The PDK used here is ASAP7 with modified .lib files: the timing, capacitance and power values were changed, while the .lef, .gds and wire RC files are unchanged. All results below are for the modified .lib, and differ from what the original PDK gives.

## config.mk

```make
export PLATFORM = asap7
export DESIGN_NAME = song_player_flat
export DESIGN_NICKNAME = d
export VERILOG_FILES = /design/src/rtl/song_player_if.sv /design/src/rtl/song_player.sv /design/src/flat_wrapper.sv
export SDC_FILE = /design/constraint.sdc
export NUM_CORES = 1
export LEC_CHECK = 0
export BUFFER_PORTS_ARGS = -buffer_cell BUFx2_ASAP7_75t_R
export CORE_ASPECT_RATIO = 0.6
export CORE_MARGIN = 0.75
export CORE_UTILIZATION = 45
export CORNER = TC
export DETAILED_ROUTE_END_ITERATION = 10
export PLACE_DENSITY = 0.63
export SETUP_SLACK_MARGIN = 10.0
export SLEW_MARGIN = 20
export SYNTH_ARGS = -nofsm -noshare
export SYNTH_HDL_FRONTEND = slang
export SYNTH_SLANG_ARGS = --single-unit
export TC_NLDM_LIB_FILES = /design/modified/asap7sc7p5t_AO_RVT_TT_nldm_211120.lib /design/modified/asap7sc7p5t_INVBUF_RVT_TT_nldm_220122.lib /design/modified/asap7sc7p5t_OA_RVT_TT_nldm_211120.lib /design/modified/asap7sc7p5t_SIMPLE_RVT_TT_nldm_211120.lib /design/modified/asap7sc7p5t_SEQ_RVT_TT_nldm_220123.lib
export TNS_END_PERCENT = 5
```

## constraint.sdc

```tcl
# times in ps, capacitances in fF
create_clock -name i_clock -period 382 [get_ports i_clock]
set_clock_uncertainty 15 [all_clocks]
set_input_delay 76.4 -clock i_clock [delete_from_list [all_inputs] [get_ports i_clock]]
set_output_delay 76.4 -clock i_clock [all_outputs]
set_load 10 [all_outputs]
```

## src/rtl/song_player_if.sv

```systemverilog
// Control, RAM read port and playback status of the song player.
// The player is the master: it drives the RAM address and the status outputs.
interface song_player_if #(
    parameter int ADDR_WIDTH = 13,
    parameter int TIME_WIDTH = 13
);
    logic                  start;
    logic                  stop;
    logic [ADDR_WIDTH-1:0] ram_address;
    logic [27:0]           ram_q;
    logic [1:0]            note;
    logic                  playing;
    logic                  done;
    logic [TIME_WIDTH-1:0] play_time;

    modport master (
        input  start, stop, ram_q,
        output ram_address, note, playing, done, play_time
    );

    modport slave (
        output start, stop, ram_q,
        input  ram_address, note, playing, done, play_time
    );
endinterface

```

## src/rtl/song_player.sv

```systemverilog
// Plays {key, start_time, duration} records from the song RAM in address order
// against a free-running playback tick, sounding one note at a time.
module song_player #(
    parameter int TICK_CYCLES = 500000,
    parameter int ADDR_WIDTH  = 13,
    parameter int TIME_WIDTH  = 13
) (
    input  logic          i_clock,
    input  logic          i_reset,
    song_player_if.master bus
);
    typedef enum logic [2:0] {
        S_IDLE, S_FETCH, S_WAIT_Q, S_CHECK, S_WAIT_START, S_SOUND, S_NEXT, S_FINISH
    } state_t;

    localparam int TCW = (TICK_CYCLES > 1) ? $clog2(TICK_CYCLES) : 1;
    localparam logic [TCW-1:0] TICK_LAST = TCW'(TICK_CYCLES - 1);

    state_t                r_state;
    state_t                w_next;
    logic [TCW-1:0]        r_tick_cnt;
    logic [ADDR_WIDTH-1:0] r_addr;
    logic [1:0]            r_key;
    logic [TIME_WIDTH-1:0] r_start;
    logic [TIME_WIDTH-1:0] r_dur;
    logic [TIME_WIDTH-1:0] r_remaining;
    logic [TIME_WIDTH-1:0] r_play_time;
    logic                  w_playing;
    logic                  w_tick;

    assign w_playing = (r_state != S_IDLE);
    assign w_tick    = w_playing && (r_tick_cnt == TICK_LAST);

    always_comb begin
        w_next = r_state;
        unique case (r_state)
            S_IDLE:       if (bus.start) w_next = S_FETCH;
            S_FETCH:      w_next = S_WAIT_Q;
            S_WAIT_Q:     w_next = S_CHECK;
            // Decide on the live RAM word; the record registers load on this same edge.
            S_CHECK:      w_next = (bus.ram_q[27:26] == 2'b00) ? S_FINISH : S_WAIT_START;
            S_WAIT_START: if (r_play_time >= r_start) w_next = (r_dur != '0) ? S_SOUND : S_NEXT;
            S_SOUND:      if (r_remaining == '0) w_next = S_NEXT;
            S_NEXT:       w_next = (r_addr == '1) ? S_FINISH : S_FETCH;
            S_FINISH:     w_next = S_IDLE;
            default:      w_next = S_IDLE;
        endcase
        if (bus.stop && r_state != S_IDLE && r_state != S_FINISH) w_next = S_FINISH;
    end

    always_ff @(posedge i_clock) begin
        if (i_reset) begin
            r_state     <= S_IDLE;
            r_tick_cnt  <= '0;
            r_addr      <= '0;
            r_key       <= 2'b00;
            r_start     <= '0;
            r_dur       <= '0;
            r_remaining <= '0;
            r_play_time <= '0;
        end else begin
            r_state <= w_next;
            if (r_state == S_IDLE) begin
                if (bus.start) begin
                    r_tick_cnt  <= '0;
                    r_addr      <= '0;
                    r_play_time <= '0;
                end
            end else begin
                r_tick_cnt <= w_tick ? '0 : r_tick_cnt + 1'b1;
                if (w_tick && r_play_time != '1) r_play_time <= r_play_time + 1'b1;
            end
            if (r_state == S_CHECK) {r_key, r_start, r_dur} <= bus.ram_q;
            if (r_state == S_WAIT_START && w_next == S_SOUND)
                r_remaining <= r_dur;
            else if (r_state == S_SOUND && w_tick && r_remaining != '0)
                r_remaining <= r_remaining - 1'b1;
            if (r_state == S_NEXT && w_next == S_FETCH) r_addr <= r_addr + 1'b1;
        end
    end

    assign bus.ram_address = r_addr;
    assign bus.note        = (r_state == S_SOUND) ? r_key : 2'b00;
    assign bus.playing     = w_playing;
    assign bus.done        = (r_state == S_FINISH);
    assign bus.play_time   = r_play_time;
endmodule
```

## src/flat_wrapper.sv

```systemverilog
// flat-port wrapper written by rule: the top's interface ports become plain ports
module song_player_flat 
#(
    parameter int TICK_CYCLES = 500000,
    parameter int ADDR_WIDTH  = 13,
    parameter int TIME_WIDTH  = 13
)
  (i_clock, i_reset, bus_start, bus_stop, bus_ram_q, bus_ram_address, bus_note, bus_playing, bus_done, bus_play_time);
  song_player_if #(.ADDR_WIDTH(ADDR_WIDTH), .TIME_WIDTH(TIME_WIDTH)) bus_i ();
  input  logic i_clock;
  input  logic i_reset;
  input wire logic [$bits(bus_i.start)-1:0] bus_start;
  input wire logic [$bits(bus_i.stop)-1:0] bus_stop;
  input wire logic [$bits(bus_i.ram_q)-1:0] bus_ram_q;
  output wire logic [$bits(bus_i.ram_address)-1:0] bus_ram_address;
  output wire logic [$bits(bus_i.note)-1:0] bus_note;
  output wire logic [$bits(bus_i.playing)-1:0] bus_playing;
  output wire logic [$bits(bus_i.done)-1:0] bus_done;
  output wire logic [$bits(bus_i.play_time)-1:0] bus_play_time;
  assign bus_i.start = bus_start;
  assign bus_i.stop = bus_stop;
  assign bus_i.ram_q = bus_ram_q;
  assign bus_ram_address = bus_i.ram_address;
  assign bus_note = bus_i.note;
  assign bus_playing = bus_i.playing;
  assign bus_done = bus_i.done;
  assign bus_play_time = bus_i.play_time;
  song_player #(.TICK_CYCLES(TICK_CYCLES), .ADDR_WIDTH(ADDR_WIDTH), .TIME_WIDTH(TIME_WIDTH)) u_core (.i_clock(i_clock), .i_reset(i_reset), .bus(bus_i));
endmodule
```

## asap7_excerpts/config.mk

```make
# From asap7/config.mk (excerpt)
# A value set with ?= is a default, which the design's own settings replace.
export DONT_USE_CELLS          = *x1p*_ASAP7* *xp*_ASAP7*
export DONT_USE_CELLS          += SDF* ICG*
export IO_PLACER_H             ?= M4
export IO_PLACER_V             ?= M5
export PLACE_DENSITY ?= 0.60
export MIN_ROUTING_LAYER       ?= M2
export MIN_CLK_ROUTING_LAYER   ?= M4
export MAX_ROUTING_LAYER       ?= M7
```

## asap7_excerpts/tech.lef

```lef
# From asap7/lef/asap7_tech_1x_201209.lef (excerpt)
LAYER M2
  TYPE ROUTING ;
  DIRECTION HORIZONTAL ;
  WIDTH 0.018 ;
  PITCH 0.045 0.036 ;
END M2
LAYER M3
  TYPE ROUTING ;
  DIRECTION VERTICAL ;
  PITCH 0.036 ;
  WIDTH 0.018 ;
END M3
LAYER M4
  TYPE ROUTING ;
  DIRECTION HORIZONTAL ;
  PITCH 0.048 ;
  WIDTH 0.024 ;
END M4
LAYER M5
  TYPE ROUTING ;
  DIRECTION VERTICAL ;
  PITCH 0.048 ;
  WIDTH 0.024 ;
END M5
LAYER M6
  TYPE ROUTING ;
  DIRECTION HORIZONTAL ;
  PITCH 0.064 ;
  WIDTH 0.032 ;
END M6
LAYER M7
  TYPE ROUTING ;
  DIRECTION VERTICAL ;
  PITCH 0.064 ;
  WIDTH 0.032 ;
  TYPE ROUTING ;
  DIRECTION VERTICAL ;
END M7
# From asap7/lef/asap7sc7p5t_28_R_1x_220121a.lef (excerpt)
SITE asap7sc7p5t
  CLASS CORE ;
  SIZE 0.054 BY 0.270 ;
END asap7sc7p5t
```

## asap7_excerpts/setRC.tcl

```tcl
# From asap7/setRC.tcl (excerpt)
# Resistance in kohm and capacitance in fF, per um of wire. Final timing uses extracted values instead.
set_layer_rc -layer M2 -resistance 4.62311E-02 -capacitance 1.84542E-01
set_layer_rc -layer M3 -resistance 3.63251E-02 -capacitance 1.53955E-01
set_layer_rc -layer M4 -resistance 2.03083E-02 -capacitance 1.89434E-01
set_layer_rc -layer M5 -resistance 1.93005E-02 -capacitance 1.71593E-01
set_layer_rc -layer M6 -resistance 1.18619E-02 -capacitance 1.76146E-01
set_layer_rc -layer M7 -resistance 1.25311E-02 -capacitance 1.47030E-01
set_wire_rc -signal -resistance 3.23151E-02 -capacitance 1.73323E-01
set_wire_rc -clock -resistance 5.13971E-02 -capacitance 1.44549E-01
```

## asap7_excerpts/modified/cells.lib

```liberty
/* Modified .lib (not the original ASAP7 values) */
/* An excerpt, not the whole library; the values are the modified ones that the flow read. It holds,
   for a selection of cell families, the type with the most total area after synthesis (run 1). It
   also covers part of the worst setup path after synthesis (run 1). Delay tables are given for some
   arcs of that path, cut to the rows and columns near its slews and loads. Where several tables fit
   an arc's edges, the slowest sets its delay; tables that set no delay on this path are left out.
   Further tables are examples, with their first few index points only. All files have the units and
   conditions of the first. Other cells, attributes and tables are omitted. */
/* /design/modified/asap7sc7p5t_AO_RVT_TT_nldm_211120.lib (modified) */
library (asap7sc7p5t_AO_RVT_TT_nldm_211120) {
  delay_model : table_lookup;
  capacitive_load_unit (1,ff);
  leakage_power_unit : "1pW";
  time_unit : "1ps";
  voltage_unit : "1V";
  nom_voltage : 0.7;
  lu_table_template (delay_template_7x7_x1) {
    variable_1 : input_net_transition;
    variable_2 : total_output_net_capacitance;
  }
  cell (AO21x1_ASAP7_75t_R) {
    area : 0.08748;
    leakage_power () {
      value : 83.7198;
    }
    pin (Y) {
      direction : output;
      function : "(A1 * A2) + (B)";
    }
    pin (A1) {
      direction : input;
      capacitance : 0.44482;
    }
    pin (A2) {
      direction : input;
      capacitance : 0.456016;
    }
    pin (B) {
      direction : input;
      capacitance : 0.45659;
    }
  }
  cell (AO221x1_ASAP7_75t_R) {
    area : 0.1458;
    pin (Y) {
      direction : output;
      function : "(A1 * A2) + (B1 * B2) + (C)";
      timing () {
        related_pin : "B1";
        timing_sense : positive_unate;
        timing_type : combinational;
        when : "(A1 * !A2 * B2 * !C)";
        cell_rise (delay_template_7x7_x1) {
          index_1 ("10, 20, 40");
          index_2 ("1.44, 2.88, 5.76");
          values ( \
            "26.8128, 32.9492, 44.1703", \
            "29.827, 35.9642, 47.2042", \
            "35.2383, 41.4066, 52.6757" \
          );
        }
      }
    }
    pin (A1) {
      direction : input;
      capacitance : 0.377528;
    }
    pin (A2) {
      direction : input;
      capacitance : 0.350085;
    }
    pin (B1) {
      direction : input;
      capacitance : 0.414269;
    }
    pin (B2) {
      direction : input;
      capacitance : 0.387963;
    }
    pin (C) {
      direction : input;
      capacitance : 0.385326;
    }
  }
}
/* /design/modified/asap7sc7p5t_INVBUF_RVT_TT_nldm_220122.lib (modified) */
library (asap7sc7p5t_INVBUF_RVT_TT_nldm_211120) {
  lu_table_template (delay_template_7x7_x1) {
    variable_1 : input_net_transition;
    variable_2 : total_output_net_capacitance;
  }
  cell (BUFx2_ASAP7_75t_R) {
    area : 0.0729;
    leakage_power () {
      value : 80.4913;
    }
    pin (Y) {
      direction : output;
      function : "A";
    }
    pin (A) {
      direction : input;
      capacitance : 0.496879;
    }
  }
  cell (BUFx6f_ASAP7_75t_R) {
    area : 0.1458;
    pin (Y) {
      direction : output;
      function : "A";
      timing () {
        related_pin : "A";
        timing_sense : positive_unate;
        timing_type : combinational;
        cell_fall (delay_template_7x7_x1) {
          index_1 ("20, 40, 80, 160");
          index_2 ("2.88, 5.76, 11.52");
          values ( \
            "14.0319, 15.4961, 17.9828", \
            "18.0006, 19.5375, 22.1107", \
            "23.4818, 25.1548, 27.8353", \
            "30.9005, 32.7731, 35.704" \
          );
        }
      }
    }
    pin (A) {
      direction : input;
      capacitance : 1.11867;
    }
  }
  cell (INVx1_ASAP7_75t_R) {
    area : 0.04374;
    leakage_power () {
      value : 39.9039;
    }
    pin (Y) {
      direction : output;
      function : "!A";
      timing () {
        related_pin : "A";
        timing_sense : negative_unate;
        timing_type : combinational;
        cell_rise (delay_template_7x7_x1) {
          index_1 ("20, 40");
          index_2 ("5.76, 11.52");
          values ( \
            "19.7991, 33.5755", \
            "24.3768, 38.1329" \
          );
        }
      }
    }
    pin (A) {
      direction : input;
      capacitance : 0.452547;
    }
  }
}
/* /design/modified/asap7sc7p5t_OA_RVT_TT_nldm_211120.lib (modified) */
library (asap7sc7p5t_OA_RVT_TT_nldm_211120) {
  lu_table_template (delay_template_7x7_x1) {
    variable_1 : input_net_transition;
    variable_2 : total_output_net_capacitance;
  }
  power_lut_template (power_template_7x7_x1) {
    variable_1 : input_transition_time;
    variable_2 : total_output_net_capacitance;
  }
  cell (OA211x2_ASAP7_75t_R) {
    area : 0.11664;
    leakage_power () {
      value : 129.926;
    }
    pin (Y) {
      direction : output;
      function : "(A1 * B * C) + (A2 * B * C)";
      timing () {
        related_pin : "A2";
        timing_sense : positive_unate;
        timing_type : combinational;
        cell_rise (delay_template_7x7_x1) {
          index_1 ("10, 20");
          index_2 ("1.44, 2.88");
          values ( \
            "26.1353, 30.149", \
            "29.0909, 33.1347" \
          );
        }
      }
      internal_power () {
        related_pin : "C";
        when : "(!A1 * A2 * B)";
        rise_power (power_template_7x7_x1) {
          index_1 ("5, 10");
          index_2 ("1.44, 2.88");
          values ( \
            "0.12954, 0.133795", \
            "0.128183, 0.132534" \
          );
        }
      }
    }
    pin (A1) {
      direction : input;
      capacitance : 0.53202;
    }
    pin (A2) {
      direction : input;
      capacitance : 0.56343;
    }
    pin (B) {
      direction : input;
      capacitance : 0.429255;
    }
    pin (C) {
      direction : input;
      capacitance : 0.440855;
    }
  }
}
/* /design/modified/asap7sc7p5t_SIMPLE_RVT_TT_nldm_211120.lib (modified) */
library (asap7sc7p5t_SIMPLE_RVT_TT_nldm_211120) {
  lu_table_template (delay_template_7x7_x1) {
    variable_1 : input_net_transition;
    variable_2 : total_output_net_capacitance;
  }
  power_lut_template (power_template_7x7_x1) {
    variable_1 : input_transition_time;
    variable_2 : total_output_net_capacitance;
  }
  cell (AND3x1_ASAP7_75t_R) {
    area : 0.08748;
    leakage_power () {
      value : 82.6232;
    }
    pin (Y) {
      direction : output;
      function : "(A * B * C)";
    }
    pin (A) {
      direction : input;
      capacitance : 0.495394;
    }
    pin (B) {
      direction : input;
      capacitance : 0.464533;
    }
    pin (C) {
      direction : input;
      capacitance : 0.463924;
    }
  }
  cell (AND5x1_ASAP7_75t_R) {
    area : 0.11664;
    pin (Y) {
      direction : output;
      function : "(A * B * C * D * E)";
      timing () {
        related_pin : "E";
        timing_sense : positive_unate;
        timing_type : combinational;
        cell_rise (delay_template_7x7_x1) {
          index_1 ("5, 10, 20");
          index_2 ("5.76, 11.52");
          values ( \
            "53.9683, 74.9278", \
            "54.839, 75.792", \
            "56.2555, 77.2015" \
          );
        }
      }
    }
    pin (A) {
      direction : input;
      capacitance : 0.432981;
    }
    pin (B) {
      direction : input;
      capacitance : 0.392836;
    }
    pin (C) {
      direction : input;
      capacitance : 0.392057;
    }
    pin (D) {
      direction : input;
      capacitance : 0.393265;
    }
    pin (E) {
      direction : input;
      capacitance : 0.42422;
    }
  }
  cell (MAJx2_ASAP7_75t_R) {
    area : 0.13122;
    leakage_power () {
      value : 149.447;
    }
    pin (Y) {
      direction : output;
      function : "(A * B) + (A * C) + (B * C)";
      timing () {
        related_pin : "A";
        timing_sense : positive_unate;
        timing_type : combinational;
        cell_rise (delay_template_7x7_x1) {
          index_1 ("5, 10, 20");
          index_2 ("1.44, 2.88, 5.76");
          values ( \
            "13.7381, 16.1759, 20.315", \
            "14.6733, 17.1062, 21.2452", \
            "16.7239, 19.1473, 23.2858" \
          );
        }
      }
    }
    pin (A) {
      direction : input;
      capacitance : 0.501999;
    }
    pin (B) {
      direction : input;
      capacitance : 0.947276;
    }
    pin (C) {
      direction : input;
      capacitance : 0.805568;
    }
  }
  cell (NAND2x1_ASAP7_75t_R) {
    area : 0.08748;
    leakage_power () {
      value : 54.7413;
    }
    pin (Y) {
      direction : output;
      function : "(!A) + (!B)";
    }
    pin (A) {
      direction : input;
      capacitance : 1.04959;
    }
    pin (B) {
      direction : input;
      capacitance : 1.04975;
    }
  }
  cell (NAND2x2_ASAP7_75t_R) {
    area : 0.1458;
    pin (Y) {
      direction : output;
      function : "(!A) + (!B)";
      timing () {
        related_pin : "B";
        timing_sense : negative_unate;
        timing_type : combinational;
        cell_rise (delay_template_7x7_x1) {
          index_1 ("5, 10, 20");
          index_2 ("2.88, 5.76");
          values ( \
            "9.7755, 14.7684", \
            "11.2104, 16.1468", \
            "14.2122, 19.1532" \
          );
        }
      }
    }
    pin (A) {
      direction : input;
      capacitance : 2.03737;
    }
    pin (B) {
      direction : input;
      capacitance : 2.16189;
    }
  }
  cell (NOR2x1_ASAP7_75t_R) {
    area : 0.08748;
    leakage_power () {
      value : 43.4933;
    }
    pin (Y) {
      direction : output;
      function : "(!A * !B)";
      timing () {
        related_pin : "A";
        timing_sense : negative_unate;
        timing_type : combinational;
        cell_rise (delay_template_7x7_x1) {
          index_1 ("5, 10");
          index_2 ("0.72, 1.44, 2.88");
          values ( \
            "9.49606, 12.3667, 18.0219", \
            "11.0345, 13.9278, 19.6124" \
          );
        }
      }
    }
    pin (A) {
      direction : input;
      capacitance : 0.811102;
    }
    pin (B) {
      direction : input;
      capacitance : 0.823916;
    }
  }
  cell (OR3x1_ASAP7_75t_R) {
    area : 0.08748;
    leakage_power () {
      value : 79.0292;
    }
    pin (Y) {
      direction : output;
      function : "(A) + (B) + (C)";
      timing () {
        related_pin : "A";
        timing_sense : positive_unate;
        timing_type : combinational;
        cell_rise (delay_template_7x7_x1) {
          index_1 ("5, 10");
          index_2 ("0.72, 1.44, 2.88");
          values ( \
            "7.31759, 9.00075, 12.1994", \
            "8.23922, 9.9192, 13.1229" \
          );
        }
      }
      internal_power () {
        related_pin : "C";
        rise_power (power_template_7x7_x1) {
          index_1 ("5, 10");
          index_2 ("0.72, 1.44, 2.88");
          values ( \
            "0.109156, 0.113723, 0.117664", \
            "0.105132, 0.109614, 0.114269" \
          );
        }
      }
    }
    pin (A) {
      direction : input;
      capacitance : 0.632915;
    }
    pin (B) {
      direction : input;
      capacitance : 0.591776;
    }
    pin (C) {
      direction : input;
      capacitance : 0.592082;
    }
  }
  cell (XNOR2x2_ASAP7_75t_R) {
    area : 0.16038;
    leakage_power () {
      value : 196.326;
    }
    pin (Y) {
      direction : output;
      function : "(A * B) + (!A * !B)";
      timing () {
        related_pin : "A";
        timing_sense : positive_unate;
        timing_type : combinational;
        when : "B";
        cell_rise (delay_template_7x7_x1) {
          index_1 ("5, 10, 20");
          index_2 ("1.44, 2.88, 5.76");
          values ( \
            "13.183, 15.4078, 19.2286", \
            "13.8781, 16.1026, 19.9241", \
            "15.2315, 17.4487, 21.2559" \
          );
        }
      }
    }
    pin (A) {
      direction : input;
      capacitance : 0.894843;
    }
    pin (B) {
      direction : input;
      capacitance : 0.86512;
    }
  }
}
/* /design/modified/asap7sc7p5t_SEQ_RVT_TT_nldm_220123.lib (modified) */
library (asap7sc7p5t_SEQ_RVT_TT_nldm_220123) {
  lu_table_template (delay_template_7x7) {
    variable_1 : input_net_transition;
    variable_2 : total_output_net_capacitance;
  }
  power_lut_template (passive_power_template_7x1) {
    variable_1 : input_transition_time;
  }
  cell (DFFHQNx1_ASAP7_75t_R) {
    area : 0.2916;
    leakage_power () {
      value : 158.519;
    }
    pin (QN) {
      direction : output;
      function : "IQN";
      timing () {
        related_pin : "CLK";
        timing_sense : non_unate;
        timing_type : rising_edge;
        cell_fall (delay_template_7x7) {
          index_1 ("5, 10, 20");
          index_2 ("1.44, 2.88, 5.76");
          values ( \
            "46.0725, 53.6399, 64.9478", \
            "47.6535, 55.2216, 66.5299", \
            "50.6319, 58.1984, 69.5095" \
          );
        }
      }
    }
    pin (CLK) {
      direction : input;
      capacitance : 0.441504;
      internal_power () {
        when : "(!D * !QN)";
        fall_power (passive_power_template_7x1) {
          index_1 ("5, 10");
          values ( \
            "0.533668, 0.530477" \
          );
        }
      }
    }
    pin (D) {
      direction : input;
      capacitance : 0.519704;
    }
    ff (IQN,IQNN) {
      clocked_on : "CLK";
      next_state : "!D";
    }
  }
}
```

Results with the modified .lib:
[Yosys cells after proc, flatten, opt, wreduce, memory -nomap -nowiden]
Cells that the tools add are included.
Cells by class
  $mul: 0
  magnitude comparators: 1
  $add $sub $neg: 4
  div/mod/pow operators: 0
  mux-type cells: 19
  shift-type cells: 0
  equal/unequal tests: 14
  bitwise logic cells: 0
  reduce and logical (&&, ||, !) cells: 20
Operators by type and width (number)
  $mux W13: 7
  $mux W19: 3
  $add A13 B1 Y13 const B: 2
  $reduce_bool A13 Y1: 2
  $pmux W3 S8: 1
  $add A19 B1 Y19 const B: 1
  $eq A19 B19 Y1 const B: 1
  $eq A3 B3 Y1 const B: 5
  $mux W3: 5
  $eq A13 B13 Y1 const B: 1
  $ge A13 B13 Y1: 1
  $logic_not A13 Y1: 1
  $ne A13 B13 Y1 const B: 1
  $sub A13 B1 Y13 const B: 1
  $logic_and A1 B1 Y1: 8
  $reduce_bool A2 Y1: 4
  $eq A3 B1 Y1 const B: 2
  $eq A3 B2 Y1 const B: 2
  $mux W2: 3
  $reduce_and A2 Y1: 2
  $logic_not A3 Y1: 1
  $ne A3 B3 Y1 const B: 1
  $reduce_bool A3 Y1: 1
  $logic_not A2 Y1: 1
  $ne A2 B2 Y1 const B: 1
Word-level totals
  memories kept: 0
  RAM bits: 0
  output and inout bits: 30
  latch bits: 0
  bits of input ports: 32
  flip-flop bits (word level): 89
  ROM bits: 0

[Longest topological paths before layout]
Gate-level depths: netlist (run 1).
  word-level depth: 9
  depth in mapped cells: 11
  depth with buffers taken out: 8

[Worst setup path after synthesis (run 1)]
No wires, ideal clock.
  kind: register to register
  from: register u_core.r_play_time[3] (netlist: u_core.bus.play_time[3])
  to: register u_core.r_remaining[7]
  arrival: 296.9 ps
  data required time: 348.8 ps
  buffers on the path: 1
  period minus slack after synthesis: 330.2 ps
  setup slack: 51.8 ps
  stages on the path, launching flop included: 10
  cells stage by stage: DFFHQNx1 -> INVx1 -> AO211x2 -> AND3x1 -> AND5x1 -> AO221x1 -> AOI211x1 -> BUFx6f -> NAND2x2 -> OA211x2
On the way
  cells in the longest elaborated chain, start to end: 7
RTL lines
  start, declared: line song_player.sv:27  | logic [TIME_WIDTH-1:0] r_play_time;
  start signal, assigned: line song_player.sv:71  | if (w_tick && r_play_time != '1) r_play_time <= r_play_time + 1'b1;
  $ge A13 B13 Y1 *: line song_player.sv:42  | S_WAIT_START: if (r_play_time >= r_start) w_next = (r_dur != '0) ? S_SOUND : S_NEXT;
  $mux W3 *: line song_player.sv:42
  $pmux W3 S8 *: line song_player.sv:36  | unique case (r_state)
  $mux W3 *: line song_player.sv:48  | if (bus.stop && r_state != S_IDLE && r_state != S_FINISH) w_next = S_FINISH;
  $eq A3 B3 Y1 *: line song_player.sv:74  | if (r_state == S_WAIT_START && w_next == S_SOUND)
  $logic_and A1 B1 Y1 *: line song_player.sv:74
  $mux W13 or $reduce_bool A2 Y1 (tied branches)
  end signal, assigned: line song_player.sv:75  | r_remaining <= r_dur;
  end signal, assigned: line song_player.sv:77  | r_remaining <= r_remaining - 1'b1;
  end, declared: line song_player.sv:26  | logic [TIME_WIDTH-1:0] r_remaining;
Every way passes the cells marked *; elsewhere a longest branch is shown, timed or not.
A chain may end at the register's enable or synchronous reset.

[Final worst setup path (run 1)]
  from: register u_core.r_play_time[12] (netlist: u_core.bus.play_time[12])
  to: register u_core.r_addr[12] (netlist: u_core.bus.ram_address[12])
On the way
  cells in the longest elaborated chain, start to end: 8
RTL lines
  $ge A13 B13 Y1 *: line song_player.sv:42
  $mux W3 *: line song_player.sv:42
  $pmux W3 S8 *: line song_player.sv:36
  $mux W3 *: line song_player.sv:48
  $eq A3 B1 Y1 *: line song_player.sv:78  | if (r_state == S_NEXT && w_next == S_FETCH) r_addr <= r_addr + 1'b1;
  $logic_and A1 B1 Y1 *: line song_player.sv:78
  $reduce_bool A2 Y1 (no source line)
  $reduce_and A2 Y1 (no source line)
  end signal, assigned: line song_player.sv:78
  end, declared: line song_player.sv:22  | logic [ADDR_WIDTH-1:0] r_addr;
Marked as above.

[Use of the excerpt's cells after synthesis (run 1)]
Instances and area
  DFFHQNx1: number 89, area of all instances 25.952 µm²
  OA211x2: number 40, area of all instances 4.666 µm²
  OR3x1: number 47, area of all instances 4.112 µm²
  NAND2x1: number 45, area of all instances 3.937 µm²
  AO21x1: number 35, area of all instances 3.062 µm²
  INVx1: number 52, area of all instances 2.274 µm²
  AND3x1: number 25, area of all instances 2.187 µm²
  BUFx2: number 26, area of all instances 1.895 µm²
  NOR2x1: number 21, area of all instances 1.837 µm²
  AND5x1: number 12, area of all instances 1.400 µm²
  XNOR2x2: number 8, area of all instances 1.283 µm²
  BUFx6f: number 2, area of all instances 0.292 µm²
  AO221x1: number 1, area of all instances 0.146 µm²
  NAND2x2: number 1, area of all instances 0.146 µm²
  MAJx2: number 1, area of all instances 0.131 µm²
  types not in the excerpt (26): number 163, area of all instances 18.706 µm²
  all cells: number 568, area of all instances 72.025 µm²

[Worst setup path after synthesis (run 1), arc by arc]
No wires, ideal clock.
Launch
  kind: register to register
  launch clock arrival: 0.0 ps
Arc by arc
  DFFHQNx1: pins CLK -> QN, edges rise -> fall, slew at the input 0.0 ps, load 2.72 fF, arc delay 51.2 ps, output arrival 51.2 ps
  INVx1: pins A -> Y, edges fall -> rise, slew at the input 30.8 ps, load 10.99 fF, arc delay 34.8 ps, output arrival 86.0 ps
  AO211x2: pins C -> Y, edges rise -> rise, slew at the input 60.2 ps, load 0.46 fF, arc delay 32.6 ps, output arrival 118.6 ps
  AND3x1: pins C -> Y, edges rise -> rise, slew at the input 9.0 ps, load 0.42 fF, arc delay 20.1 ps, output arrival 138.7 ps
  AND5x1: pins E -> Y, edges rise -> rise, slew at the input 9.2 ps, load 0.41 fF, arc delay 35.3 ps, output arrival 174.0 ps
  AO221x1: pins B1 -> Y, edges rise -> rise, slew at the input 12.6 ps, load 2.86 fF, arc delay 33.7 ps, output arrival 207.6 ps
  AOI211x1: pins A1 -> Y, edges rise -> fall, slew at the input 29.7 ps, load 2.97 fF, arc delay 31.7 ps, output arrival 239.4 ps
  BUFx6f: pins A -> Y, edges fall -> fall, slew at the input 46.9 ps, load 6.13 fF, arc delay 20.7 ps, output arrival 260.0 ps
  NAND2x2: pins B -> Y, edges fall -> rise, slew at the input 8.6 ps, load 3.11 fF, arc delay 11.2 ps, output arrival 271.2 ps
  OA211x2: pins A2 -> Y, edges rise -> rise, slew at the input 17.2 ps, load 0.52 fF, arc delay 25.7 ps, output arrival 296.9 ps
At the end point
  arrival: 296.9 ps
  data required time: 348.8 ps
  setup slack: 51.8 ps

Results with the modified .lib:
==> results of run 1 <==
==> cells in the final DEF (no fill, tap or decap), types with 5 or more instances in the layout <==
cell type / count
XOR2x2: 8
OR4x1: 13
OA211x2: 40
AND2x2: 23
NOR2x1: 21
BUFx2: 61
OAI21x1: 8
OR2x2: 16
BUFx4: 9
OR3x1: 47
AND4x1: 16
DFFHQNx1: 89
OA21x2: 19
NAND2x1: 45
OR5x1: 7
INVx1: 52
XNOR2x2: 8
AND5x1: 12
AO21x1: 35
AOI21x1: 18
AO31x2: 5
BUFx3: 10
AND3x1: 25
==> cell families (layout without fill, tap and decap cells) <==
| family | Yosys count | count (layout) | synth area share [%] |
|---|---|---|---|
| XOR/XNOR | 18 | 18 | 4.049 |
| AND/OR/NAND/NOR | 229 | 229 | 29.53 |
| AO/OA/AOI/OAI | 145 | 145 | 23.44 |
| flip-flops | 89 | 89 | 36.03 |
| adder cells (fa/ha/maj) | 1 | 1 | 0.1822 |
| buffers and inverters | 86 | 143 | 6.761 |
==> layout make-up <==
type                    instances  area [um^2]  share of cell area [%]
multi-input cells             393        41.20                   51.41
flip-flops and latches         89        25.95                   32.38
repair buffers                 71        5.322                   6.640
inverters                      56        2.508                   3.129
well taps                      72        2.100                   2.620
clock inverters                 6        1.706                   2.128
clock buffers                  10        1.356                   1.692
==> flip-flops by register name (all words and copies together) (netlist names) <==
signal / flops
u_core.bus.play_time: 13
u_core.r_tick_cnt: 19
u_core.bus.ram_address: 13
u_core.r_state: 3
u_core.r_start: 13
u_core.r_key: 2
u_core.r_dur: 13
u_core.r_remaining: 13
==> worst reg2reg max path, stage by stage, from the launching register on <==
cell and delay (ps):
DFFHQNx1 64, XNOR2x1 16, OA211x2 27, OA211x2 27
AND5x1 31, AO221x1 36, AO21x2 37, BUFx3 21
AND5x1 37, OA21x2 21
==> cell usage after synthesis, types with 3 or more instances <==
cell,count
NAND2x1,45
OA21x2,19
AND5x1,12
XNOR2x2,8
OR5x1,7
AND3x1,25
OR2x2,16
INVx2,4
OAI21x1,8
AOI22x1,3
AO21x1,35
NOR2x1,21
AOI211x1,4
BUFx2,26
DFFHQNx1,89
OR4x1,13
AOI21x1,18
AND2x2,23
OR3x1,47
AND4x1,16
INVx1,52
OA211x2,40
AO22x1,4
AO31x2,5
XOR2x2,8
==> power by group through the flow <==
stage          Clock (mW)  Combinational, mW  Sequential (mW)
2_1_floorplan           0              0.382            0.342
3_3_place_gp            0              0.413            0.350
3_5_place_dp            0              0.415            0.350
4_1_cts             0.209              0.417            0.340
5_1_grt             0.218              0.439            0.342
6_report            0.207              0.419            0.340
==> worst paths after layout <==
path	start	end	slack, ps	cells past startpoint
setup / recovery	u_core.bus.play_time[12]	u_core.bus.ram_address[12]	38	9
hold / removal	u_core.r_dur[2]	u_core.r_remaining[2]	41	2
setup reg to reg	u_core.bus.play_time[12]	u_core.bus.ram_address[12]	38	9
hold reg to reg	u_core.r_dur[2]	u_core.r_remaining[2]	41	2
==> per-layer routing <==
metal  routed length (um)  track usage [%]  vias up
M1                      -                -     2127
M2                    705            24.50     2934
M3                    586            14.39      298
M4                    132            2.906       44
M5                     32            1.727        0
M6                      0                0        0
M7                      0                0        -
==> metrics by stage <==
step | utilization (%) | cells
global route | 50.56 | 697
CTS | 50.56 | 697
finish | 50.56 | 697
global placement | 48.63 | 681
detailed placement | 48.63 | 681
floorplan | - | 568
==> metrics.txt, run 1 <==
# TYPE chip_impl_metric gauge
chip_impl_metric{name="placed_area",unit="um^2"} 77.08
chip_impl_metric{name="sequential_power_share",unit="%"} 35.2
chip_impl_metric{name="finalHoldViolCount",unit=""} 0
chip_impl_metric{name="critical-path-max-stage-delay",unit="ps"} 64
chip_impl_metric{name="areaGrowthSynthToFinish",unit="%"} 11.28
chip_impl_metric{name="critPathMaxFanout",unit=""} 10
chip_impl_metric{name="yosys_warnings",unit=""} 1
chip_impl_metric{name="proportion_of_layout_cells_with_a_drive_suffix_above_1",unit="%"} 34.88
chip_impl_metric{name="layout.cell_area.non_filler",unit="um^2"} 80.15
chip_impl_metric{name="power_density",unit="nW/um^2"} 12050
chip_impl_metric{name="slew-limit-headroom",unit="%"} 55.55
chip_impl_metric{name="core_area",unit="um^2"} 158.5
chip_impl_metric{name="vdd_ir_drop_max",unit="mV"} 4.697
chip_impl_metric{name="clkLatencyLatePin",unit="ps"} 43
chip_impl_metric{name="vias",unit=""} 5403
chip_impl_metric{name="place.gp.congestion",unit=""} 0.6041
chip_impl_info{name="ys_top_cells_by_area",value="DFFHQNx1 36%, OA211x2 6.5%, OR3x1 5.7%"} 1
chip_impl_metric{name="grt-ovfl-total",unit=""} 0
chip_impl_metric{name="finalMaxSlewViolations",unit=""} 0
chip_impl_metric{name="num_io_pins",unit=""} 62
chip_impl_metric{name="route.detailed.wl_per_inst",unit="um"} 2.090
chip_impl_metric{name="grt_pass1_wl",unit="mm"} 2.317
chip_impl_metric{name="aggregate_global_route_resource_usage",unit="%"} 8.868
chip_impl_metric{name="post_cts_hold_buffer_count",unit=""} 0
chip_impl_info{name="hp-class",value="reg -> reg"} 1
chip_impl_metric{name="fillerInstances",unit=""} 805
chip_impl_metric{name="switching_share",unit="%"} 39.97
chip_impl_metric{name="crit_required",unit="ps"} 398
chip_impl_metric{name="synth_cell_types",unit=""} 41
chip_impl_metric{name="drtAntennaViolNets",unit=""} 0
chip_impl_info{name="crit_path_top_delay_cell",value="DFFHQNx1"} 1
chip_impl_info{name="ordered_cell_list_for_the_critical_path",value="XNOR2x1 > OA211x2 > OA211x2 > AND5x1 > AO221x1 > AO21x2 > BUFx3 > AND5x1 > OA21x2"} 1
chip_impl_metric{name="avgSynthCellArea",unit="um^2"} 0.1268
chip_impl_metric{name="endpoints_failing_setup",unit=""} 0
chip_impl_metric{name="buffer_ports.inserted",unit=""} 61
chip_impl_metric{name="die_h",unit="um"} 11.30
chip_impl_metric{name="cp.buffers_inverters",unit=""} 1
chip_impl_metric{name="clock.fmax",unit="MHz"} 2909
chip_impl_metric{name="firstDrtPassIters",unit=""} 3
chip_impl_metric{name="initial_utilization",unit="%"} 45.44
chip_impl_info{name="rsz0062_at_grt",value="false"} 1
chip_impl_info{name="worst_setup_path_end_kind",value="register"} 1
chip_impl_metric{name="postSynthNetCount",unit=""} 600
chip_impl_metric{name="synth-seq-area-share",unit="%"} 36.03
chip_impl_info{name="outcome",value="completed"} 1
chip_impl_metric{name="power_leakage",unit="nW"} 55.04
chip_impl_metric{name="fin_crit_sh",unit="%"} 89.99
chip_impl_metric{name="clockPowerShare",unit="%"} 21.4
chip_impl_metric{name="number_of_global_route_vias_before_repair",unit=""} 4805
chip_impl_metric{name="largest_net_degree_at_the_start_of_global_routing",unit=""} 57
chip_impl_metric{name="cts.repair.resized",unit=""} 0
chip_impl_metric{name="n_antenna_cell",unit=""} 0
chip_impl_metric{name="cts_max_level",unit=""} 3
chip_impl_metric{name="netlist_instances",unit=""} 568
chip_impl_metric{name="fin_total_pwr",unit="mW"} 0.9656
chip_impl_metric{name="row_count",unit=""} 36
chip_impl_metric{name="cts_inserted_buffers",unit=""} 9
chip_impl_metric{name="p_comb_share",unit="%"} 43.4
chip_impl_metric{name="fin_crit",unit="ps"} 343.7
chip_impl_metric{name="die_w",unit="um"} 17.83
chip_impl_metric{name="dieArea",unit="um^2"} 201.5
chip_impl_metric{name="drc",unit=""} 0
chip_impl_info{name="netlist.top_cell.by_area",value="DFFHQNx1"} 1
chip_impl_metric{name="ys_seq_elements",unit=""} 89
chip_impl_metric{name="arrival",unit="ps"} 359
chip_impl_metric{name="ys_async_sr_fraction",unit="%"} 0
chip_impl_metric{name="cts-root-to-sink-buffers",unit=""} 2
chip_impl_metric{name="vias_per_cell",unit=""} 7.752
chip_impl_metric{name="dp_worst_setup_slack",unit="ps"} 37.47
chip_impl_metric{name="synth_top_cell_area_share",unit="%"} 36.03
chip_impl_metric{name="total_switching_power",unit="mW"} 0.3859
chip_impl_metric{name="route.final.wire_length",unit="mm"} 1.457
chip_impl_metric{name="setup_tns_final",unit="ps"} 0
chip_impl_metric{name="internal-power",unit="mW"} 0.5796
chip_impl_metric{name="timing.max_cap.violations",unit=""} 0
chip_impl_metric{name="netlist_area",unit="um^2"} 72.03
chip_impl_metric{name="cts_post_setup_buffers_inserted",unit=""} 0
chip_impl_metric{name="clkSinkCount",unit=""} 89
chip_impl_info{name="tritoncts",value="done"} 1
chip_impl_metric{name="final.setup.worst_slack",unit="ps"} 38.26
chip_impl_info{name="cts_root_buf",value="BUFx4"} 1
chip_impl_metric{name="worstMarginPinSlew",unit="ps"} 142.2
chip_impl_metric{name="nNetsFinal",unit=""} 652
chip_impl_info{name="startpoint_type",value="register"} 1
chip_impl_metric{name="detailedPlacementHpwl",unit="mm"} 1.071
chip_impl_metric{name="clkSlewWorstSetupHoldPaths",unit="ps"} 19
chip_impl_info{name="cp_top_family",value="compound AO/OA/AOI/OAI gates"} 1
chip_impl_info{name="worst-setup-path-type",value="reg -> reg"} 1
chip_impl_metric{name="drtIter0Drc",unit=""} 105
chip_impl_metric{name="hold_slack",unit="ps"} 40.79
chip_impl_info{name="ys.flop_type",value="DFFHQNx1"} 1
No activity file was read; power rests on OpenSTA's default activity.
==> run 2: changes to the inputs <==
--- a/config.mk
+++ b/config.mk
@@ -5,13 +5,14 @@
 export SDC_FILE = /design/constraint.sdc
 export NUM_CORES = 1
 export LEC_CHECK = 0
+export ABC_AREA = 1
 export BUFFER_PORTS_ARGS = -buffer_cell BUFx2_ASAP7_75t_R
 export CORE_ASPECT_RATIO = 0.6
 export CORE_MARGIN = 0.75
 export CORE_UTILIZATION = 45
 export CORNER = TC
 export DETAILED_ROUTE_END_ITERATION = 10
-export PLACE_DENSITY = 0.63
+export PLACE_DENSITY = 0.62
 export SETUP_SLACK_MARGIN = 10.0
 export SLEW_MARGIN = 20
 export SYNTH_ARGS = -nofsm -noshare
Results with the modified .lib:
==> run 2 against run 1 <==
  * Utilization shrank 1.3 points
  * Synthesized area grew 6.8%
  * Total power shrank 32%
  * Design area grew 3.5%
  * Register-to-register slack gained 39 ps
  * Die area grew 6.0%
  * Synthesized cell count grew 17%
  * Sequential share of layout area shrank 1.1 points
  * Wire length grew 2.5%
  * Critical endpoint is now u_core.r_remaining[11]
==> metrics.txt, run 2 <==
# TYPE chip_impl_metric gauge
chip_impl_metric{name="fin_crit_sh",unit="%"} 79.89
chip_impl_info{name="tritoncts",value="done"} 1
chip_impl_metric{name="areaGrowthSynthToFinish",unit="%"} 7.907
chip_impl_metric{name="die_w",unit="um"} 18.38
chip_impl_metric{name="synth_cell_types",unit=""} 34
chip_impl_metric{name="final_core_util",unit="%"} 49.30
chip_impl_metric{name="row_count",unit=""} 37
chip_impl_metric{name="timing.max_cap.violations",unit=""} 0
chip_impl_metric{name="hold_slack",unit="ps"} 30.83
chip_impl_metric{name="flip_flop_count_of_the_largest_register_all_copies_and_words_added",unit=""} 19
chip_impl_metric{name="dp_worst_setup_slack",unit="ps"} 77.96
chip_impl_metric{name="cts_max_level",unit=""} 3
chip_impl_metric{name="power_leakage",unit="nW"} 58.89
chip_impl_metric{name="num_io_pins",unit=""} 62
chip_impl_metric{name="buffer_ports.inserted",unit=""} 61
chip_impl_metric{name="n_antenna_cell",unit=""} 0
chip_impl_metric{name="clkSlewWorstSetupHoldPaths",unit="ps"} 16
chip_impl_metric{name="critPathMaxFanout",unit=""} 13
chip_impl_metric{name="post_cts_hold_buffer_count",unit=""} 0
chip_impl_metric{name="netlist_area",unit="um^2"} 76.90
chip_impl_metric{name="route.detailed.wl_per_inst",unit="um"} 1.876
chip_impl_metric{name="gr-usage-m3",unit="%"} 14.14
chip_impl_metric{name="global_route.usage.m4",unit="%"} 3.039
chip_impl_metric{name="cts.repair.resized",unit=""} 0
chip_impl_metric{name="slew-limit-headroom",unit="%"} 67.91
chip_impl_info{name="outcome",value="completed"} 1
chip_impl_metric{name="worstMarginPinSlew",unit="ps"} 102.7
chip_impl_metric{name="largest_net_degree_at_the_start_of_global_routing",unit=""} 40
chip_impl_metric{name="dieArea",unit="um^2"} 213.6
chip_impl_metric{name="detailedPlacementHpwl",unit="mm"} 1.130
chip_impl_info{name="ys_top_cells_by_area",value="DFFHQNx1 34%, OR3x1 11%, AOI21x1 7.9%"} 1
chip_impl_metric{name="aggregate_global_route_resource_usage",unit="%"} 8.873
chip_impl_metric{name="synth-seq-area-share",unit="%"} 33.75
chip_impl_metric{name="endpoints_failing_setup",unit=""} 0
chip_impl_info{name="crit_path_top_delay_cell",value="DFFHQNx1"} 1
chip_impl_info{name="netlist.top_cell.by_area",value="DFFHQNx1"} 1
chip_impl_metric{name="nNetsFinal",unit=""} 750
chip_impl_metric{name="sequential_power_share",unit="%"} 45.1
chip_impl_metric{name="arrival",unit="ps"} 318
chip_impl_metric{name="internal-power",unit="mW"} 0.4285
chip_impl_metric{name="finalMaxSlewViolations",unit=""} 0
chip_impl_info{name="startpoint_type",value="register"} 1
chip_impl_metric{name="finalHoldViolCount",unit=""} 0
chip_impl_metric{name="cts_inserted_buffers",unit=""} 9
chip_impl_metric{name="place.gp.congestion",unit=""} 0.5700
chip_impl_metric{name="route.final.wire_length",unit="mm"} 1.493
chip_impl_metric{name="postSynthNetCount",unit=""} 698
chip_impl_info{name="synth.cells.most_frequent",value="126 x INVx1, 98 x OR3x1, 89 x DFFHQNx1, 57 x NAND2x1, 52 x AOI21x1"} 1
chip_impl_metric{name="reg2regPathDepth",unit=""} 9
chip_impl_metric{name="grt-ovfl-total",unit=""} 0
chip_impl_metric{name="proportion_of_layout_cells_with_a_drive_suffix_above_1",unit="%"} 27.98
chip_impl_metric{name="cts-root-to-sink-buffers",unit=""} 2
chip_impl_info{name="yosysMostFrequentCell",value="INVx1"} 1
chip_impl_metric{name="finish.cell_count_without_fillers",unit=""} 796
chip_impl_metric{name="vdd_ir_drop_max",unit="mV"} 2.071
chip_impl_metric{name="drc",unit=""} 0
chip_impl_metric{name="power_density",unit="nW/um^2"} 7887
chip_impl_metric{name="firstDrtPassIters",unit=""} 6
chip_impl_metric{name="number_of_global_route_vias_before_repair",unit=""} 5078
chip_impl_info{name="rsz0062_at_grt",value="false"} 1
chip_impl_metric{name="cts_post_setup_buffers_inserted",unit=""} 0
chip_impl_metric{name="setup_tns_final",unit="ps"} 0
chip_impl_metric{name="cp.buffers_inverters",unit=""} 3
chip_impl_metric{name="yosys_warnings",unit=""} 1
chip_impl_info{name="ordered_cell_list_for_the_critical_path",value="INVx2 > OR3x1 > INVx1 > OR5x1 > NOR2x1 > OAI21x1 > INVx1 > AOI21x1 > AOI21x1"} 1
chip_impl_metric{name="critical-path-max-stage-delay",unit="ps"} 70
chip_impl_metric{name="avgSynthCellArea",unit="um^2"} 0.1155
chip_impl_metric{name="drtIter0Drc",unit=""} 122
chip_impl_metric{name="fillerInstances",unit=""} 897
chip_impl_metric{name="clock.fmax",unit="MHz"} 3277
chip_impl_metric{name="ys_async_sr_fraction",unit="%"} 0
chip_impl_metric{name="switching_share",unit="%"} 34.51
chip_impl_metric{name="p_comb_share",unit="%"} 32.4
chip_impl_info{name="cp_top_family",value="simple AND/OR/NAND/NOR gates"} 1
chip_impl_metric{name="synth_top_cell_area_share",unit="%"} 33.75
chip_impl_metric{name="drtAntennaViolNets",unit=""} 0
chip_impl_info{name="layout_common_cells",value="127 x INVx1, 98 x OR3x1, 89 x DFFHQNx1"} 1
chip_impl_info{name="worst_setup_path_end_kind",value="register"} 1
chip_impl_metric{name="vias_per_cell",unit=""} 7.068
chip_impl_info{name="hp-class",value="reg -> reg"} 1
chip_impl_metric{name="netlist_instances",unit=""} 666
chip_impl_metric{name="clkSinkCount",unit=""} 89
chip_impl_metric{name="ys_seq_elements",unit=""} 89
chip_impl_metric{name="die_h",unit="um"} 11.63
chip_impl_metric{name="grt_pass1_wl",unit="mm"} 2.443
chip_impl_info{name="mostFrequentLayoutCell",value="INVx1"} 1
chip_impl_metric{name="dpl.cell_count",unit=""} 781
chip_impl_metric{name="crit_cells",unit=""} 9
chip_impl_info{name="ys.flop_type",value="DFFHQNx1"} 1
chip_impl_info{name="worst-setup-path-type",value="reg -> reg"} 1
chip_impl_info{name="registers.top_by_ff_count",value="u_core.r_tick_cnt"} 1
chip_impl_metric{name="total_switching_power",unit="mW"} 0.2258
chip_impl_info{name="cts_root_buf",value="BUFx4"} 1
chip_impl_metric{name="clkLatencyLatePin",unit="ps"} 42
chip_impl_metric{name="crit_required",unit="ps"} 395
chip_impl_metric{name="core_area",unit="um^2"} 168.3
chip_impl_metric{name="area.sequential",unit="um^2"} 25.95
chip_impl_metric{name="worst_hold_path.num_cells",unit=""} 1
chip_impl_metric{name="final.setup.worst_slack",unit="ps"} 76.80
chip_impl_metric{name="groute.layer.m2.usage",unit="%"} 24.62
chip_impl_metric{name="multiInputGateArea",unit="um^2"} 42.62
chip_impl_metric{name="clockPowerShare",unit="%"} 22.5
chip_impl_metric{name="fin_crit",unit="ps"} 305.2
chip_impl_metric{name="vias",unit=""} 5626
chip_impl_metric{name="initial_utilization",unit="%"} 45.69
chip_impl_info{name="grt.busiest_layer",value="M2"} 1
==> run 2: cell count changes after synthesis, sizes merged, moves of 10 or more <==
cell   previous run  this run
NOR2             22        32
AND3             25        11
AOI21            18        52
AND5             12         0
OA211            40        17
XOR2              8        22
INV              56       133
AO21             36        14
OR3              47        99
AND2             23         8
NAND2            46        58
AND4             16         0
OA21             19        46
==> run 2: cell families (layout without fill, tap and decap cells) <==
| family | Yosys count | after routing | share of synthesized area (%) |
|---|---|---|---|
| AO/OA/AOI/OAI | 148 | 148 | 21.29 |
| XOR/XNOR | 26 | 26 | 5.442 |
| adder cells (fa/ha/maj) | 4 | 4 | 0.6826 |
| buffers and inverters | 159 | 215 | 10.83 |
| flip-flops | 89 | 89 | 33.75 |
| AND/OR/NAND/NOR | 240 | 240 | 28.01 |
==> run 2: routing by layer <==
metal  up-vias  routed length [um]  part of all wire [%]
M3         318                 576                    39
M2        2992                 746                    50
M5           2                  29                   1.9
M4          39                 139                   9.3
M6           0                   0                     0
M1        2275                   -                     -
M7           -                   0                     0
==> run 2: area by class of cell <==
cell class                      instances  share of cell area [%]
Multi-Input combinational cell        418                   51.36
Sequential cell                        89                   31.28
Inverter                              133                   7.187
Timing Repair Buffer                   67                   5.992
Tap cell                               74                   2.601
Clock buffer                            9                   1.107
Clock inverter                          6                  0.4744
==> run 2: through the flow <==
step                power (mW)  area (um^2)
global route            0.6777        82.97
detailed placement      0.5154        81.66
global placement        0.5135        81.66
finish                  0.6544        82.97
CTS                     0.6579        82.97
floorplan               0.4940        76.89
==> run 2: worst paths after layout <==
| kind | start | to | slack [ps] |
|---|---|---|---|
| max | u_core.r_state[2] | u_core.r_remaining[11] | 77 |
| min | u_core.r_tick_cnt[17] | u_core.r_tick_cnt[17] | 31 |
| max reg2reg | u_core.r_state[2] | u_core.r_remaining[11] | 77 |
| min reg2reg | u_core.r_tick_cnt[17] | u_core.r_tick_cnt[17] | 31 |
==> run 2: worst reg2reg max path: cells and delay by family (launching register included) <==
kind                   cells  stage delay [ps]
and+or+nand+nor            3              119
buffers and inverters      3               45
DFF                        1               70
AOI/OAI and AO/OA          3               44
==> run 2: power by group through the flow <==
stage | clock, mW | sequential [mW] | combinational [mW]
after floorplan | 0 | 0.301 | 0.193
final | 0.147 | 0.295 | 0.212
after global routing | 0.158 | 0.296 | 0.224
after CTS | 0.150 | 0.295 | 0.212
after global placement | 0 | 0.303 | 0.210
after detailed placement | 0 | 0.304 | 0.212
==> run 3: changes to the inputs <==
==> constraint.sdc (replaced) <==
# times in ps, capacitances in fF
create_clock -name i_clock -period 290 [get_ports i_clock]
set_clock_uncertainty 15 [all_clocks]
set_input_delay 58 -clock i_clock [delete_from_list [all_inputs] [get_ports i_clock]]
set_output_delay 58 -clock i_clock [all_outputs]
set_load 10 [all_outputs]
Results with the modified .lib:
==> run 3 against run 2 <==
  * Clock power rose by 67%
  * Register-to-register slack got worse by 63 ps
  * Global-route usage rose by 0.17 points
  * Worst setup slack got worse by 63 ps
  * Final cell count rose by 5.0%
  * Fmax rose by 10%
  * Total power rose by 43%
  * Sequential share of layout area fell by 1.5 points
  * Critical path type unchanged
==> metrics.txt, run 3 (same netlist as run 2, synthesis figures left out) <==
# TYPE chip_impl_metric gauge
chip_impl_info{name="outcome",value="completed"} 1
chip_impl_metric{name="fillerInstances",unit=""} 950
chip_impl_metric{name="cts_max_level",unit=""} 3
chip_impl_metric{name="num_io_pins",unit=""} 62
chip_impl_metric{name="finalHoldViolCount",unit=""} 0
chip_impl_metric{name="arrival",unit="ps"} 290
chip_impl_metric{name="core_area",unit="um^2"} 168.3
chip_impl_metric{name="drtIter0Drc",unit=""} 118
chip_impl_info{name="startpoint_type",value="register"} 1
chip_impl_metric{name="row_count",unit=""} 37
chip_impl_metric{name="clkSinkCount",unit=""} 89
chip_impl_metric{name="dieArea",unit="um^2"} 213.6
chip_impl_info{name="registers.top_by_ff_count",value="u_core.r_tick_cnt"} 1
chip_impl_metric{name="route.detailed.wl_per_inst",unit="um"} 1.830
chip_impl_metric{name="aggregate_global_route_resource_usage",unit="%"} 9.038
chip_impl_info{name="worst-setup-path-type",value="reg -> reg"} 1
chip_impl_info{name="worst_setup_path_end_kind",value="register"} 1
chip_impl_metric{name="detailedPlacementHpwl",unit="mm"} 1.162
chip_impl_metric{name="initial_utilization",unit="%"} 45.69
chip_impl_info{name="hp-class",value="in -> reg"} 1
chip_impl_metric{name="place.gp.congestion",unit=""} 0.5657
chip_impl_metric{name="drtAntennaViolNets",unit=""} 0
chip_impl_info{name="mostFrequentLayoutCell",value="INVx1"} 1
chip_impl_metric{name="finalMaxSlewViolations",unit=""} 0
chip_impl_metric{name="grt-ovfl-total",unit=""} 0
chip_impl_metric{name="timing.max_cap.violations",unit=""} 0
chip_impl_metric{name="number_of_global_route_vias_before_repair",unit=""} 5321
chip_impl_metric{name="vias",unit=""} 5679
chip_impl_info{name="cts_root_buf",value="BUFx4"} 1
chip_impl_metric{name="buffer_ports.inserted",unit=""} 61
chip_impl_metric{name="largest_net_degree_at_the_start_of_global_routing",unit=""} 40
chip_impl_metric{name="endpoints_failing_setup",unit=""} 0
chip_impl_metric{name="final_core_util",unit="%"} 51.71
chip_impl_metric{name="die_h",unit="um"} 11.63
chip_impl_info{name="rsz0062_at_grt",value="true"} 1
chip_impl_metric{name="grt_pass1_wl",unit="mm"} 2.495
chip_impl_metric{name="cts_inserted_buffers",unit=""} 9
chip_impl_metric{name="fin_crit",unit="ps"} 276.5
chip_impl_metric{name="n_antenna_cell",unit=""} 0
chip_impl_metric{name="critPathMaxFanout",unit=""} 22
chip_impl_metric{name="die_w",unit="um"} 18.38
chip_impl_metric{name="clkLatencyLatePin",unit="ps"} 42
chip_impl_metric{name="vias_per_cell",unit=""} 6.793
chip_impl_metric{name="worstMarginPinSlew",unit="ps"} 85.67
chip_impl_metric{name="areaGrowthSynthToFinish",unit="%"} 13.18
chip_impl_metric{name="crit_required",unit="ps"} 303
chip_impl_metric{name="slew-limit-headroom",unit="%"} 73.23
chip_impl_info{name="layout_common_cells",value="119 x INVx1, 97 x OR3x1, 89 x DFFHQNx1"} 1
chip_impl_metric{name="post_cts_hold_buffer_count",unit=""} 0
chip_impl_metric{name="firstDrtPassIters",unit=""} 3
chip_impl_metric{name="proportion_of_layout_cells_with_a_drive_suffix_above_1",unit="%"} 32.94
chip_impl_metric{name="route.final.wire_length",unit="mm"} 1.530
chip_impl_metric{name="power_leakage",unit="nW"} 64.17
chip_impl_metric{name="fin_crit_sh",unit="%"} 95.34
chip_impl_metric{name="setup_tns_final",unit="ps"} 0
chip_impl_metric{name="cts-root-to-sink-buffers",unit=""} 2
chip_impl_metric{name="power_density",unit="nW/um^2"} 10770
chip_impl_metric{name="vdd_ir_drop_max",unit="mV"} 2.745
chip_impl_metric{name="flip_flop_count_of_the_largest_register_all_copies_and_words_added",unit=""} 19
chip_impl_info{name="tritoncts",value="done"} 1
chip_impl_metric{name="clkSlewWorstSetupHoldPaths",unit="ps"} 18
chip_impl_metric{name="clock.fmax",unit="MHz"} 3617
chip_impl_metric{name="hold_slack",unit="ps"} 17.94
chip_impl_metric{name="drc",unit=""} 0
chip_impl_metric{name="nNetsFinal",unit=""} 789
[run 3: final cells by class]
type,count,area (um^2),share of cell area (%)
clock inverter,6,0.4374,0.5026
multi-input combinational,418,42.63,48.99
tap,74,2.158,2.479
inverter,133,6.109,7.020
clock buffer,10,1.356,1.558
sequential,89,25.95,29.82
timing repair buffer,106,8.384,9.633
[run 3: worst max-delay path, stage by stage, from the launching register on]
cell and delay (ps):
DFFHQNx1 45, BUFx3 16, XOR2x1 14, OR2x2 13, OR2x2 13, OR2x2 13, AOI21x1 13, NOR2x1 13
OR4x1 19, AOI21x1 16, INVx2 9, OR3x2 23, INVx6 9, AOI21x1 12, AOI21x1 11
[run 3: stage by stage]
stage | cells | setup WS (ps) | instance area, um^2 | total power [mW]
after floorplan | 666 | 11.11 | 77.01 | 0.6506
after global placement | 813 | 9.443 | 84.58 | 0.6930
after detailed placement | 813 | 8.732 | 84.58 | 0.6965
after CTS | 830 | 10.48 | 86.46 | 0.9372
after global routing | 836 | 2.834 | 87.03 | 0.9677
final | 836 | 13.50 | 87.03 | 0.9372
[run 3: layer usage]
metal  vias up  track usage [%]  wire, um
M7           -                0         0
M6           0                0         0
M5           0            1.944        28
M4          38            2.875       120
M3         274            15.19       622
M2        3014            24.39       760
M1        2353                -         -
[run 3: power breakdown]
group | internal, mW | switching [mW]
Combinational | 0.129 | 0.178
Clock | 0.125 | 0.122
Sequential | 0.372 | 0.0119
Total | 0.625 | 0.312
[run 3: path summary, 6_finish.rpt]
check,slack [ps],end,depth (start not counted),start
hold / removal,18,u_core.r_dur[12],2,bus_ram_q[12]
setup reg to reg,14,u_core.r_remaining[8],14,u_core.bus.play_time[11]
setup / recovery,14,u_core.r_remaining[8],14,u_core.bus.play_time[11]
hold reg to reg,31,u_core.r_tick_cnt[17],1,u_core.r_tick_cnt[17]
[run 3: repair_timing]
| action | 4_1_cts | 5_1_grt |
|---|---|---|
| setup buffers | 1 | 6 |
| pin swaps | 0 | 4 |
| setup endpoints to repair | 5 | 24 |
| gates cloned | 0 | 0 |
| resized for setup | 0 | 3 |
